### config.mk
export PLATFORM = ihp-sg13g2
export DESIGN_NAME = conbus_arb
export DESIGN_NICKNAME = d
export VERILOG_FILES = /design/src/rtl/conbus_pkg.sv /design/src/rtl/conbus_arb_rr_arbiter.sv /design/src/rtl/conbus_arb.sv
export SDC_FILE = /design/constraint.sdc
export NUM_CORES = 1
export LEC_CHECK = 0
export BUFFER_PORTS_ARGS = -buffer_cell sg13g2_buf_2
export CORE_MARGIN = 20
export CORE_UTILIZATION = 47
export DETAILED_ROUTE_END_ITERATION = 10
export PLACE_DENSITY = 0.82
export REMOVE_ABC_BUFFERS = 1
export SYNTH_ARGS = -nofsm -noshare
export SYNTH_HDL_FRONTEND = slang
export SYNTH_SLANG_ARGS = --single-unit
### constraint.sdc
create_clock -name sys_clk -period 1 [get_ports sys_clk]
set_input_delay 0.2 -clock sys_clk [delete_from_list [all_inputs] [get_ports sys_clk]]
set_output_delay 0.2 -clock sys_clk [all_outputs]
set_load 0.02 [all_outputs]
### src/rtl/conbus_pkg.sv
`default_nettype none
// +----------------------------------------------------------------------+
// | conbus_pkg                                                           |
// | Shared widths, FSM encoding and clog2 helper for the conbus arbiter. |
// | Revision: 1.0                                                        |
// +----------------------------------------------------------------------+
package conbus_pkg;

  localparam int DW = 16;
  localparam int AW = 16;

  typedef enum logic [1:0] {
    ST_IDLE   = 2'd0,
    ST_ACCESS = 2'd1,
    ST_WAIT   = 2'd2,
    ST_DONE   = 2'd3
  } state_t;

  function automatic int clog2(input int v);
    int r;
    r = 0;
    for (int i = 0; i < 31; i++) begin
      if ((1 << i) < v) r = i + 1;
    end
    return r;
  endfunction

endpackage
`default_nettype wire

### src/rtl/conbus_arb_rr_arbiter.sv
`default_nettype none
// +----------------------------------------------------------------------+
// | rr_arbiter                                                           |
// | Round-robin request arbiter; pointer tracks the last accepted grant. |
// | Revision: 1.0                                                        |
// +----------------------------------------------------------------------+
module rr_arbiter
  import conbus_pkg::*;
#(
  parameter int N_MASTERS = 2
) (
  input  logic                 clk,
  input  logic                 rst,
  input  logic [N_MASTERS-1:0] i_req,
  input  logic                 i_accept,
  output logic [N_MASTERS-1:0] o_gnt
);

  localparam int IW = (N_MASTERS > 1) ? clog2(N_MASTERS) : 1;
  // Pointer resets to the last master so the search begins at master 0.
  localparam logic [IW-1:0] PTR_RST = IW'(N_MASTERS - 1);

  logic [IW-1:0]        r_ptr;
  logic [IW-1:0]        w_idx;
  logic [N_MASTERS-1:0] w_gnt;
  logic                 w_found;
  int                   w_j;

  always_comb begin
    w_gnt   = '0;
    w_idx   = '0;
    w_found = 1'b0;
    w_j     = 0;
    for (int k = 1; k <= N_MASTERS; k++) begin
      w_j = (int'(r_ptr) + k) % N_MASTERS;
      if (!w_found && i_req[w_j[IW-1:0]]) begin
        w_found             = 1'b1;
        w_idx               = w_j[IW-1:0];
        w_gnt[w_j[IW-1:0]]  = 1'b1;
      end
    end
  end

  always_ff @(posedge clk) begin
    if (rst) begin
      r_ptr <= PTR_RST;
    end else if (i_accept && w_found) begin
      r_ptr <= w_idx;
    end
  end

  assign o_gnt = w_gnt;

endmodule
`default_nettype wire

### src/rtl/conbus_arb.sv
`default_nettype none
// +----------------------------------------------------------------------+
// | conbus_arb                                                           |
// | Multi-master to windowed multi-slave bus arbiter with read latency.  |
// | Revision: 1.0                                                        |
// +----------------------------------------------------------------------+
module conbus_arb
  import conbus_pkg::*;
#(
  parameter int                  N_MASTERS = 2,
  parameter int                  N_SLAVES  = 4,
  parameter int                  RD_LAT    = 1,
  parameter logic [N_SLAVES-1:0] SLAVE_EN  = '1
) (
  input  logic                    sys_clk,
  input  logic                    sys_rst,
  input  logic [N_MASTERS-1:0]    m_req,
  input  logic [N_MASTERS-1:0]    m_we,
  input  logic [AW*N_MASTERS-1:0] m_a,
  input  logic [DW*N_MASTERS-1:0] m_wdat,
  output logic [DW-1:0]           m_rdat,
  output logic [N_MASTERS-1:0]    m_ack,
  output logic [AW-1:0]           s_a,
  output logic [DW-1:0]           s_wdat,
  output logic [N_SLAVES-1:0]     s_we,
  input  logic [DW*N_SLAVES-1:0]  s_rdat,
  output logic                    bus_err
);

  localparam int         SEL_W  = clog2(N_SLAVES);
  localparam logic [1:0] LAT_M1 = 2'(RD_LAT - 1);

  state_t               r_state, w_next;
  logic [N_MASTERS-1:0] w_gnt, r_gnt;
  logic [AW-1:0]        r_addr, w_ma;
  logic [DW-1:0]        r_wdat, w_mwd;
  logic                 r_we, w_mwe;
  logic [1:0]           r_cnt;
  logic                 w_accept;
  logic [SEL_W-1:0]     w_sel;
  logic                 w_en;
  logic [DW-1:0]        w_srd;

  assign w_accept = (r_state == ST_IDLE) && (|m_req);
  assign w_sel    = r_addr[AW-1 -: SEL_W];
  assign w_en     = SLAVE_EN[w_sel];
  assign w_srd    = s_rdat[w_sel*DW +: DW];

  rr_arbiter #(
    .N_MASTERS (N_MASTERS)
  ) u_rr_arbiter (
    .clk      (sys_clk),
    .rst      (sys_rst),
    .i_req    (m_req),
    .i_accept (w_accept),
    .o_gnt    (w_gnt)
  );

  always_comb begin
    w_ma  = '0;
    w_mwd = '0;
    w_mwe = 1'b0;
    for (int i = 0; i < N_MASTERS; i++) begin
      if (w_gnt[i]) begin
        w_ma  = m_a[i*AW +: AW];
        w_mwd = m_wdat[i*DW +: DW];
        w_mwe = m_we[i];
      end
    end
  end

  always_ff @(posedge sys_clk) begin
    if (sys_rst) begin
      r_state <= ST_IDLE;
    end else begin
      r_state <= w_next;
    end
  end

  always_comb begin
    w_next = r_state;
    case (r_state)
      ST_IDLE:   if (w_accept) w_next = ST_ACCESS;
      ST_ACCESS: w_next = r_we ? ST_DONE : ST_WAIT;
      ST_WAIT:   if (r_cnt == 2'd0) w_next = ST_DONE;
      ST_DONE:   w_next = ST_IDLE;
      default:   w_next = ST_IDLE;
    endcase
  end

  always_ff @(posedge sys_clk) begin
    if (sys_rst) begin
      r_gnt  <= '0;
      r_addr <= '0;
      r_wdat <= '0;
      r_we   <= 1'b0;
      r_cnt  <= 2'd0;
      m_rdat <= '0;
    end else begin
      if (w_accept) begin
        r_gnt  <= w_gnt;
        r_addr <= w_ma;
        r_wdat <= w_mwd;
        r_we   <= w_mwe;
      end
      if (r_state == ST_ACCESS && !r_we) begin
        r_cnt <= LAT_M1;
      end else if (r_state == ST_WAIT && r_cnt != 2'd0) begin
        r_cnt <= r_cnt - 2'd1;
      end
      // Absent slaves read as zero rather than floating bus data.
      if (r_state == ST_WAIT && r_cnt == 2'd0) begin
        m_rdat <= w_en ? w_srd : '0;
      end
    end
  end

  always_comb begin
    s_we = '0;
    if (r_state == ST_ACCESS) s_we[w_sel] = r_we & w_en;
  end

  assign m_ack   = (r_state == ST_DONE) ? r_gnt : '0;
  assign bus_err = (r_state == ST_DONE) && !w_en;
  assign s_a     = r_addr;
  assign s_wdat  = r_wdat;

endmodule
`default_nettype wire

Word level (Yosys, flattened, before mapping)
Index checks and enable logic that the tools add are counted.
{ "classes": {"muxes": 31, "bitwise": 3, "n_reduce_logical": 19, "n_eq_ne": 5, "add_sub_neg": 3, "shifts": 1, "order_cmp": 6} }
{ "op_table": {"columns": ["operator", "count"], "rows": [
  ["$mux W16", 5],
  ["$shiftx A64 B7 Y16", 1],
  ["$mux W1", 15],
  ["$logic_and A1 B1 Y1", 10],
  ["$mux W2", 5],
  ["$pmux W2 S4", 1],
  ["$and A4 B4 Y4", 1],
  ["$eq A2 B2 Y1 const B", 2],
  ["$logic_not A2 Y1", 2],
  ["$lt A1 B2 Y1 const B", 2],
  ["$mux W4", 1],
  ["$reduce_or A2 Y1", 2],
  ["$logic_not A1 Y1", 3],
  ["$lt A2 B3 Y1 const B", 1],
  ["$add A1 B1 Y1 const B", 2],
  ["$bmux W1 S2", 1],
  ["$demux W1 S1", 2],
  ["$demux W1 S2", 1],
  ["$eq A2 B1 Y1 const B", 1],
  ["$ge A1 B1 Y1 const B", 2],
  ["$ge A2 B1 Y1 const B", 1],
  ["$ne A2 B1 Y1 const B", 1],
  ["$ne A2 B2 Y1 const B", 1],
  ["$or A2 B2 Y2", 1],
  ["other kinds (4)", 4]
]} }
{ "word_totals": {"ff_bits": 56, "inputBits": 134, "elab_cells": 76, "output_inout_bits": 55} }

Longest topological paths before layout
Gate-level depths: netlist (run 1).
{ "logic_depth": {"depth_word": 10, "mapped_depth": 7, "depth_no_buf": 4} }

Hierarchy
A second synthesis (run 1) with hierarchy kept.
{ "unflattened": {"hier_cells": 377, "area_unflattened_um2": 6439.2} }
{ "modules_own_cells": {"columns": ["module", "cells_per_inst", "area_per_inst_um2", "n_inst", "seq_area_each_um2"], "rows": [
  ["conbus_arb", 368, 6315.9, 1, 2694.4],
  ["rr_arbiter", 9, 123.4, 1, 49.0]
]} }

Worst setup path before layout (run 1)
Ideal clock, no wire load.
{ "synth_path": {"path_type": "reg-to-output", "startpoint": "reg r_addr[14] (netlist: s_a[14])", "endpoint": "out s_we[0]", "stages_incl_launch_ff": 4, "arrival_time_ns": 0.779, "path_buffers": 2, "t_required_ns": 0.800, "path_slack_ns": 0.021, "path_cell_list": "dfrbpq_1 -> buf_2 -> buf_2 -> nor4_1"} }
{ "synth_between": {"elab_chain_len": 6, "elab_cells_between_ends": 10, "classes_between": "2 x order compare; 5 x mux; 2 x bitwise; 1 x reduce/logical"} }
{ "synth_rtl": {"columns": ["element", "line", "text"], "rows": [
  ["start: declaration", "conbus_arb.sv:35", "logic [AW-1:0] r_addr, w_ma;"],
  ["start signal: assignment", "conbus_arb.sv:102", "r_addr <= w_ma;"],
  ["$lt A2 B3 Y1 (not written as such) / $ge A2 B1 Y1 (equally long branches)", "conbus_arb.sv:120", "if (r_state == ST_ACCESS) s_we[w_sel] = r_we & w_en;"],
  ["$logic_and A1 B1 Y1 (not written as such)", "conbus_arb.sv:120", null],
  ["$mux W1 (not written as such)", "conbus_arb.sv:120", null],
  ["$demux W1 S2", "conbus_arb.sv:120", null],
  ["$and A4 B4 Y4 (no source line) *", null, null],
  ["$mux W4 *", "conbus_arb.sv:120", null],
  ["end: declaration", "conbus_arb.sv:25", "output logic [N_SLAVES-1:0] s_we,"]
]} }
Every way passes the cells marked *; elsewhere a longest branch is shown, timed or not. The select of a mux whose other input is x is not followed.

Worst setup path in the final report (run 1)
{ "layout_path": {"startpoint": "reg r_state[0]", "endpoint": "reg r_addr[9] (netlist: s_a[9])"} }
{ "layout_between": {"elab_chain_len": 2} }
{ "layout_rtl": {"columns": ["element", "line", "text"], "rows": [
  ["start: declaration", "conbus_arb.sv:33", "state_t r_state, w_next;"],
  ["start signal: assignment", "conbus_arb.sv:76", "r_state <= w_next;"],
  ["$logic_not A2 Y1", "conbus_arb.sv:44", "assign w_accept = (r_state == ST_IDLE) && (|m_req);"],
  ["$logic_and A1 B1 Y1", "conbus_arb.sv:44", null]
]} }
No other way between the ends.
A chain may end at the register's enable or synchronous reset.

==> metrics.yaml, run 1 <==
drt-total-wl_um: 17700
path_buf_inv: 4
critPathMaxStageDelay_ps: 200
cts.path.max_buffers: 2
crit_slowest_cell: "dfrbpq_2"
drv_fanout: 0
netlist_area_um2: 5850
hold_viol_final: 0
port_buffers: 187
cp-start-kind: "register"
avgViaCountPerCell: 5.34
status: "complete, but fails checks"
syn_to_final_growth_pct: 54.8
fmax_mhz: 880
die_area_um2: 23000
place_congestion: 0.629
drc: 0
irDropWorstVdd_uv: 10100
path_class: "register to register"
finalCritPeriodShare_pct: 114
grt_pass1_vias: 3587
yosysSeqAreaShare_pct: 46.9
wl_metal3_um: 8500
grt_usage_pct: 9.61
maxCapViolations: 0
leakagePower_nw: 244
route.metal4.wl_um: 321
hpwl_um: 13800
finClkSkew_ps: 3.93
most-common-layout-cells: "buf_2, o21ai_1, tiehi"
h-tree-depth: 3
setup_ws_ps: -136
final_common_cell: "buf_2"
fillCellCount: 533
violations: "negative setup slack"
crit_fanout: 8
path_delay_family: "buffers and inverters"
io_pins: 189
taps: 0
start_util_pct: 49.6
grt_max_degree: 9
fp.dieH_um: 152
ys_ff_latch: 56
clk_pin_slew_ps: 50
cts_root_buffer: "buf_4"
slew_violations: 0
grt_pass1_wl_um: 25100
clock_sinks: 56
insertion_delay_ps: 220
cp-end-kind: "register"
synth_ff_type: "dfrbpq_1"
metal2_length_um: 8860
drive_above_1_share_pct: 42.9
pwr_density_cell_nw_per_um2: 868
pre_cts_slack_ps: -92.2
holdWs_ps: 197
wl_per_cell_um: 27.5
crit_arrival_ps: 1230
coreArea_um2: 11800
ys_types: 27
grt-ovfl-total: 0
tightestPinTransition_ps: 167
crit_chain: "buf_1 -> buf_4 -> nor2_2 -> nor2b_2 -> buf_8 -> buf_16 -> o21ai_1 -> a21oi_1"
critical_path_required_ps: 1090
drt_iter0_drc: 196
ys_warn_count: 1
timing.final.crit_period_ps: 1140
insertedDiodeCount: 0
firstDrtPassIters: 4
rows: 28
setup_viol_count_final: 58
syn_inst: 327
die_w_um: 152
ant_nets: 0
final.setup.tns_ps: -4520
via_count: 3432
fin_nets: 779
tritoncts: "built"
avgSynthCellArea_um2: 17.9
cts_buffers: 9
grt_antenna_before_repair: 0
min_path_type: "primary input to register"
slew_headroom_pct: 93.3
rsz0062_at_grt: "yes"
## cells in the mapped netlist (all sizes together) (2+ instances only)
cell type | count | area [um^2]
nand2 | 21 | 160
nand2b | 5 | 50.8
buf | 33 | 425
nor2 | 10 | 76.2
a21oi | 36 | 327
inv | 17 | 92.5
nor4 | 2 | 32.7
a21o | 33 | 419
and3 | 4 | 50.8
nor3 | 2 | 18.1
dfrbpq | 56 | 2740
o21ai | 85 | 771
mux4 | 16 | 610
## per-layer routing
layer	part of all wire [%]	track usage (%)
Metal5	0	0
Metal4	1.8	0
Metal3	48	17.1
Metal2	50	21.8
## cell families after synthesis
kind of cell | share of synthesized area, %
buffers and inverters | 8.85
multiplexers | 10.4
XOR/XNOR | 0.248
AND/OR/NAND/NOR | 7.17
flip-flops | 46.9
other | 0.248
AO/OA/AOI/OAI | 26.1
## state kept, by name, summed over array words and instances (netlist names)
name	flops
r_state	2
u_rr_arbiter.r_ptr	1
s_a	16
r_we	1
r_gnt	2
s_wdat	16
m_rdat	16
r_cnt	2
## layout make-up
class	instances	area [um^2]	area share (%)
Timing Repair Buffer	285	3040	33.6
Sequential cell	56	2750	30.4
Multi-Input combinational cell	219	2620	29.0
Tie cell	57	414	4.57
Clock buffer	9	131	1.44
Inverter	17	92.5	1.02
## worst paths after layout
path	end	cells after the start	slack, ps	from
hold / removal	s_wdat[2]	3	200	m_wdat[2]
setup reg to reg	s_a[9]	8	-140	r_state[0]
setup / recovery	s_a[9]	8	-140	r_state[0]
hold reg to reg	m_rdat[10]	2	300	m_rdat[10]
## worst min-delay path, stage by stage
cell and delay [ps]:
buf_2 60, o21ai_1 90, a21oi_1 50
## stage by stage
stage | power [mW] | std cells | util (%) | instance area [um^2]
2_1_floorplan | 5.23 | 349 | - | 5820
3_3_place_gp | 6.43 | 594 | 70.0 | 8250
3_5_place_dp | 6.51 | 596 | 70.1 | 8260
4_1_cts | 7.48 | 626 | 73.8 | 8700
5_1_grt | 8.17 | 643 | 76.8 | 9050
6_report | 7.86 | 643 | 76.8 | 9050
## where the power goes
group	internal, mW	switching (mW)
sequential	3.71	0.198
clock	0.333	0.448
combinational	1.71	1.47
## repair_timing
action | CTS | global route
hold buffers | 0 | 0
gates resized for setup | 26 | 34
setup buffers | 21 | 19
pin swaps | 8 | 9
setup endpoints to repair | 30 | 56
endpoints found under the hold margin | 0 | 0
Power figures use the tool's default switching activity.
==> inputs of run 2 (changes only) <==
--- a/config.mk
+++ b/config.mk
@@ -9,8 +9,10 @@
 export CORE_MARGIN = 20
 export CORE_UTILIZATION = 47
 export DETAILED_ROUTE_END_ITERATION = 10
+export MAX_ROUTING_LAYER = Metal4
 export PLACE_DENSITY = 0.82
 export REMOVE_ABC_BUFFERS = 1
+export SKIP_CTS_REPAIR_TIMING = 1
 export SYNTH_ARGS = -nofsm -noshare
 export SYNTH_HDL_FRONTEND = slang
 export SYNTH_SLANG_ARGS = --single-unit
==> run 2 against run 1 <==
- the flow still finishes with violations (negative setup slack)
- fmax increased by 6.1%
- wire length decreased by 3.3%
- flip-flop and latch count unchanged
- largest cell class unchanged
- global-route usage increased by 3.2 points
==> metrics.yaml, run 2 (synthesis results as in run 1) <==
route.metal4.wl_um: 219  # -32%
drive_above_1_share_pct: 42.0  # -0.92 points
power.total_mw: 7.68  # -2.3%
grt_antenna_before_repair: 0  # unchanged
critical_path_required_ps: 1110  # +20 ps
utilization_pct: 75.6  # -1.2 points
via_count: 3337  # -2.8%
insertion_delay_ps: 230  # about the same
slew_headroom_pct: 93.8  # +0.51 points
setup_ws_ps: -71.4  # +65.0 ps
tritoncts: "built"
cp-end-kind: "register"
path_buf_inv: 3  # -1
final_common_cell: "buf_2"
taps: 0  # unchanged
fmax_mhz: 933  # +6.1%
fp.dieH_um: 152  # unchanged
avgViaCountPerCell: 5.23  # -2.0%
io_pins: 189  # unchanged
cts_root_buffer: "buf_4"
seqCellArea_um2: 2750  # unchanged
fin_nets: 774  # -0.64%
most-common-layout-cells: "buf_2, o21ai_1, tiehi"
grt_pass1_wl_um: 24000  # -4.4%
firstDrtPassIters: 4  # unchanged
grt_pass1_vias: 3527  # -1.7%
ant_nets: 0  # unchanged
wl_metal3_um: 8320  # -2.2%
path_delay_family: "buffers and inverters"
critPathMaxStageDelay_ps: 210  # about the same
crit_arrival_ps: 1180  # -50 ps
placedCellCount: 596  # unchanged
tightestPinTransition_ps: 155  # -12.7 ps
drt-total-wl_um: 17100  # -3.3%
crit_slowest_cell: "dfrbpq_2"
cts.path.max_buffers: 2  # unchanged
crit_fanout: 8  # unchanged
place_congestion: 0.793  # +26%
timing.final.crit_period_ps: 1070  # -65.0 ps
clk_pin_slew_ps: 50  # about the same
irDropWorstVdd_uv: 21600  # +110%
die_w_um: 152  # unchanged
maxCapViolations: 0  # unchanged
metal2_length_um: 8560  # -3.4%
hpwl_um: 13800  # unchanged
insertedDiodeCount: 0  # unchanged
cts_buffers: 9  # unchanged
slew_violations: 0  # unchanged
cp-start-kind: "register"
multi_input_comb_area_um2: 2620  # unchanged
rows: 28  # unchanged
drc: 0  # unchanged
cp_common_cell: "buf_2"
min_path_type: "primary input to register"
violations: "negative setup slack"
pwr_density_cell_nw_per_um2: 862  # -0.78%
fin_cells: 638  # -0.78%
fillCellCount: 534  # +0.19%
hold_viol_final: 0  # unchanged
leakagePower_nw: 250  # +2.4%
status: "complete, but fails checks"
wl_per_cell_um: 26.8  # -2.6%
rsz0062_at_grt: "yes"
grt-ovfl-total: 0  # unchanged
rr_worst_depth: 7  # -1
setup_viol_count_final: 35  # -40%
path_class: "register to register"
finClkSkew_ps: 6.20  # +2.27 ps
grt_usage_pct: 12.8  # +3.2 points
start_util_pct: 49.6  # unchanged
hold_depth: 3  # unchanged
port_buffers: 187  # unchanged
drv_fanout: 0  # unchanged
crit_cells: 7  # -1
coreArea_um2: 11800  # unchanged
drt_iter0_drc: 182  # -7.1%
syn_to_final_growth_pct: 52.5
h-tree-depth: 3  # unchanged
clock_sinks: 56  # unchanged
finalCritPeriodShare_pct: 107  # -6.5 points
grt_max_degree: 9  # unchanged
crit_chain: "buf_2 -> nor2_2 -> nor2b_2 -> buf_2 -> buf_8 -> o21ai_1 -> a21oi_1"
die_area_um2: 23000  # unchanged
[run 2: final cells by class]
class / count / share of cell area (%)
Timing Repair Buffer: 280 / 32.6
Sequential cell: 56 / 30.9
Multi-Input combinational cell: 219 / 29.4
Tie cell: 57 / 4.64
Clock buffer: 9 / 1.47
Inverter: 17 / 1.04
[run 2: metrics by stage]
stage	TNS [ps]	setup WS (ps)	hold WS [ps]	cell area (um^2)
2_1_floorplan	-20920	-491	253	5820
3_3_place_gp	-91.8	-19.3	288	8250
3_5_place_dp	-1090	-92.2	290	8260
4_1_cts	-2080	-227	180	8390
5_1_grt	-3440	-137	173	8920
6_report	-825	-71.4	196	8920
[run 2: path summary, 6_finish.rpt]
check	from	slack, ps	end
hold reg to reg	m_rdat[10]	300	m_rdat[10]
setup reg to reg	r_state[0]	-70	s_wdat[10]
hold / removal	m_wdat[2]	200	s_wdat[2]
setup / recovery	r_state[0]	-70	s_wdat[10]
[run 2: where the power goes]
| group | internal [mW] | switching (mW) |
|---|---|---|
| Clock | 0.332 | 0.440 |
| Combinational | 1.58 | 1.42 |
| Sequential | 3.71 | 0.203 |
[run 2: per-layer routing]
metal	part of all wire (%)	track usage [%]	up-vias
Metal3	49	16.7	55
Metal2	50	20.4	1493
Metal4	1.3	0	0
Metal5	0	-	-
Metal1	-	-	1789
[run 2: worst register-to-register path, stage delays in order (launching register included)]
cell and delay (ps):
dfrbpq_2 210, buf_2 100, nor2_2 70, nor2b_2 170, buf_2 170, buf_8 110
o21ai_1 70, a21oi_1 70
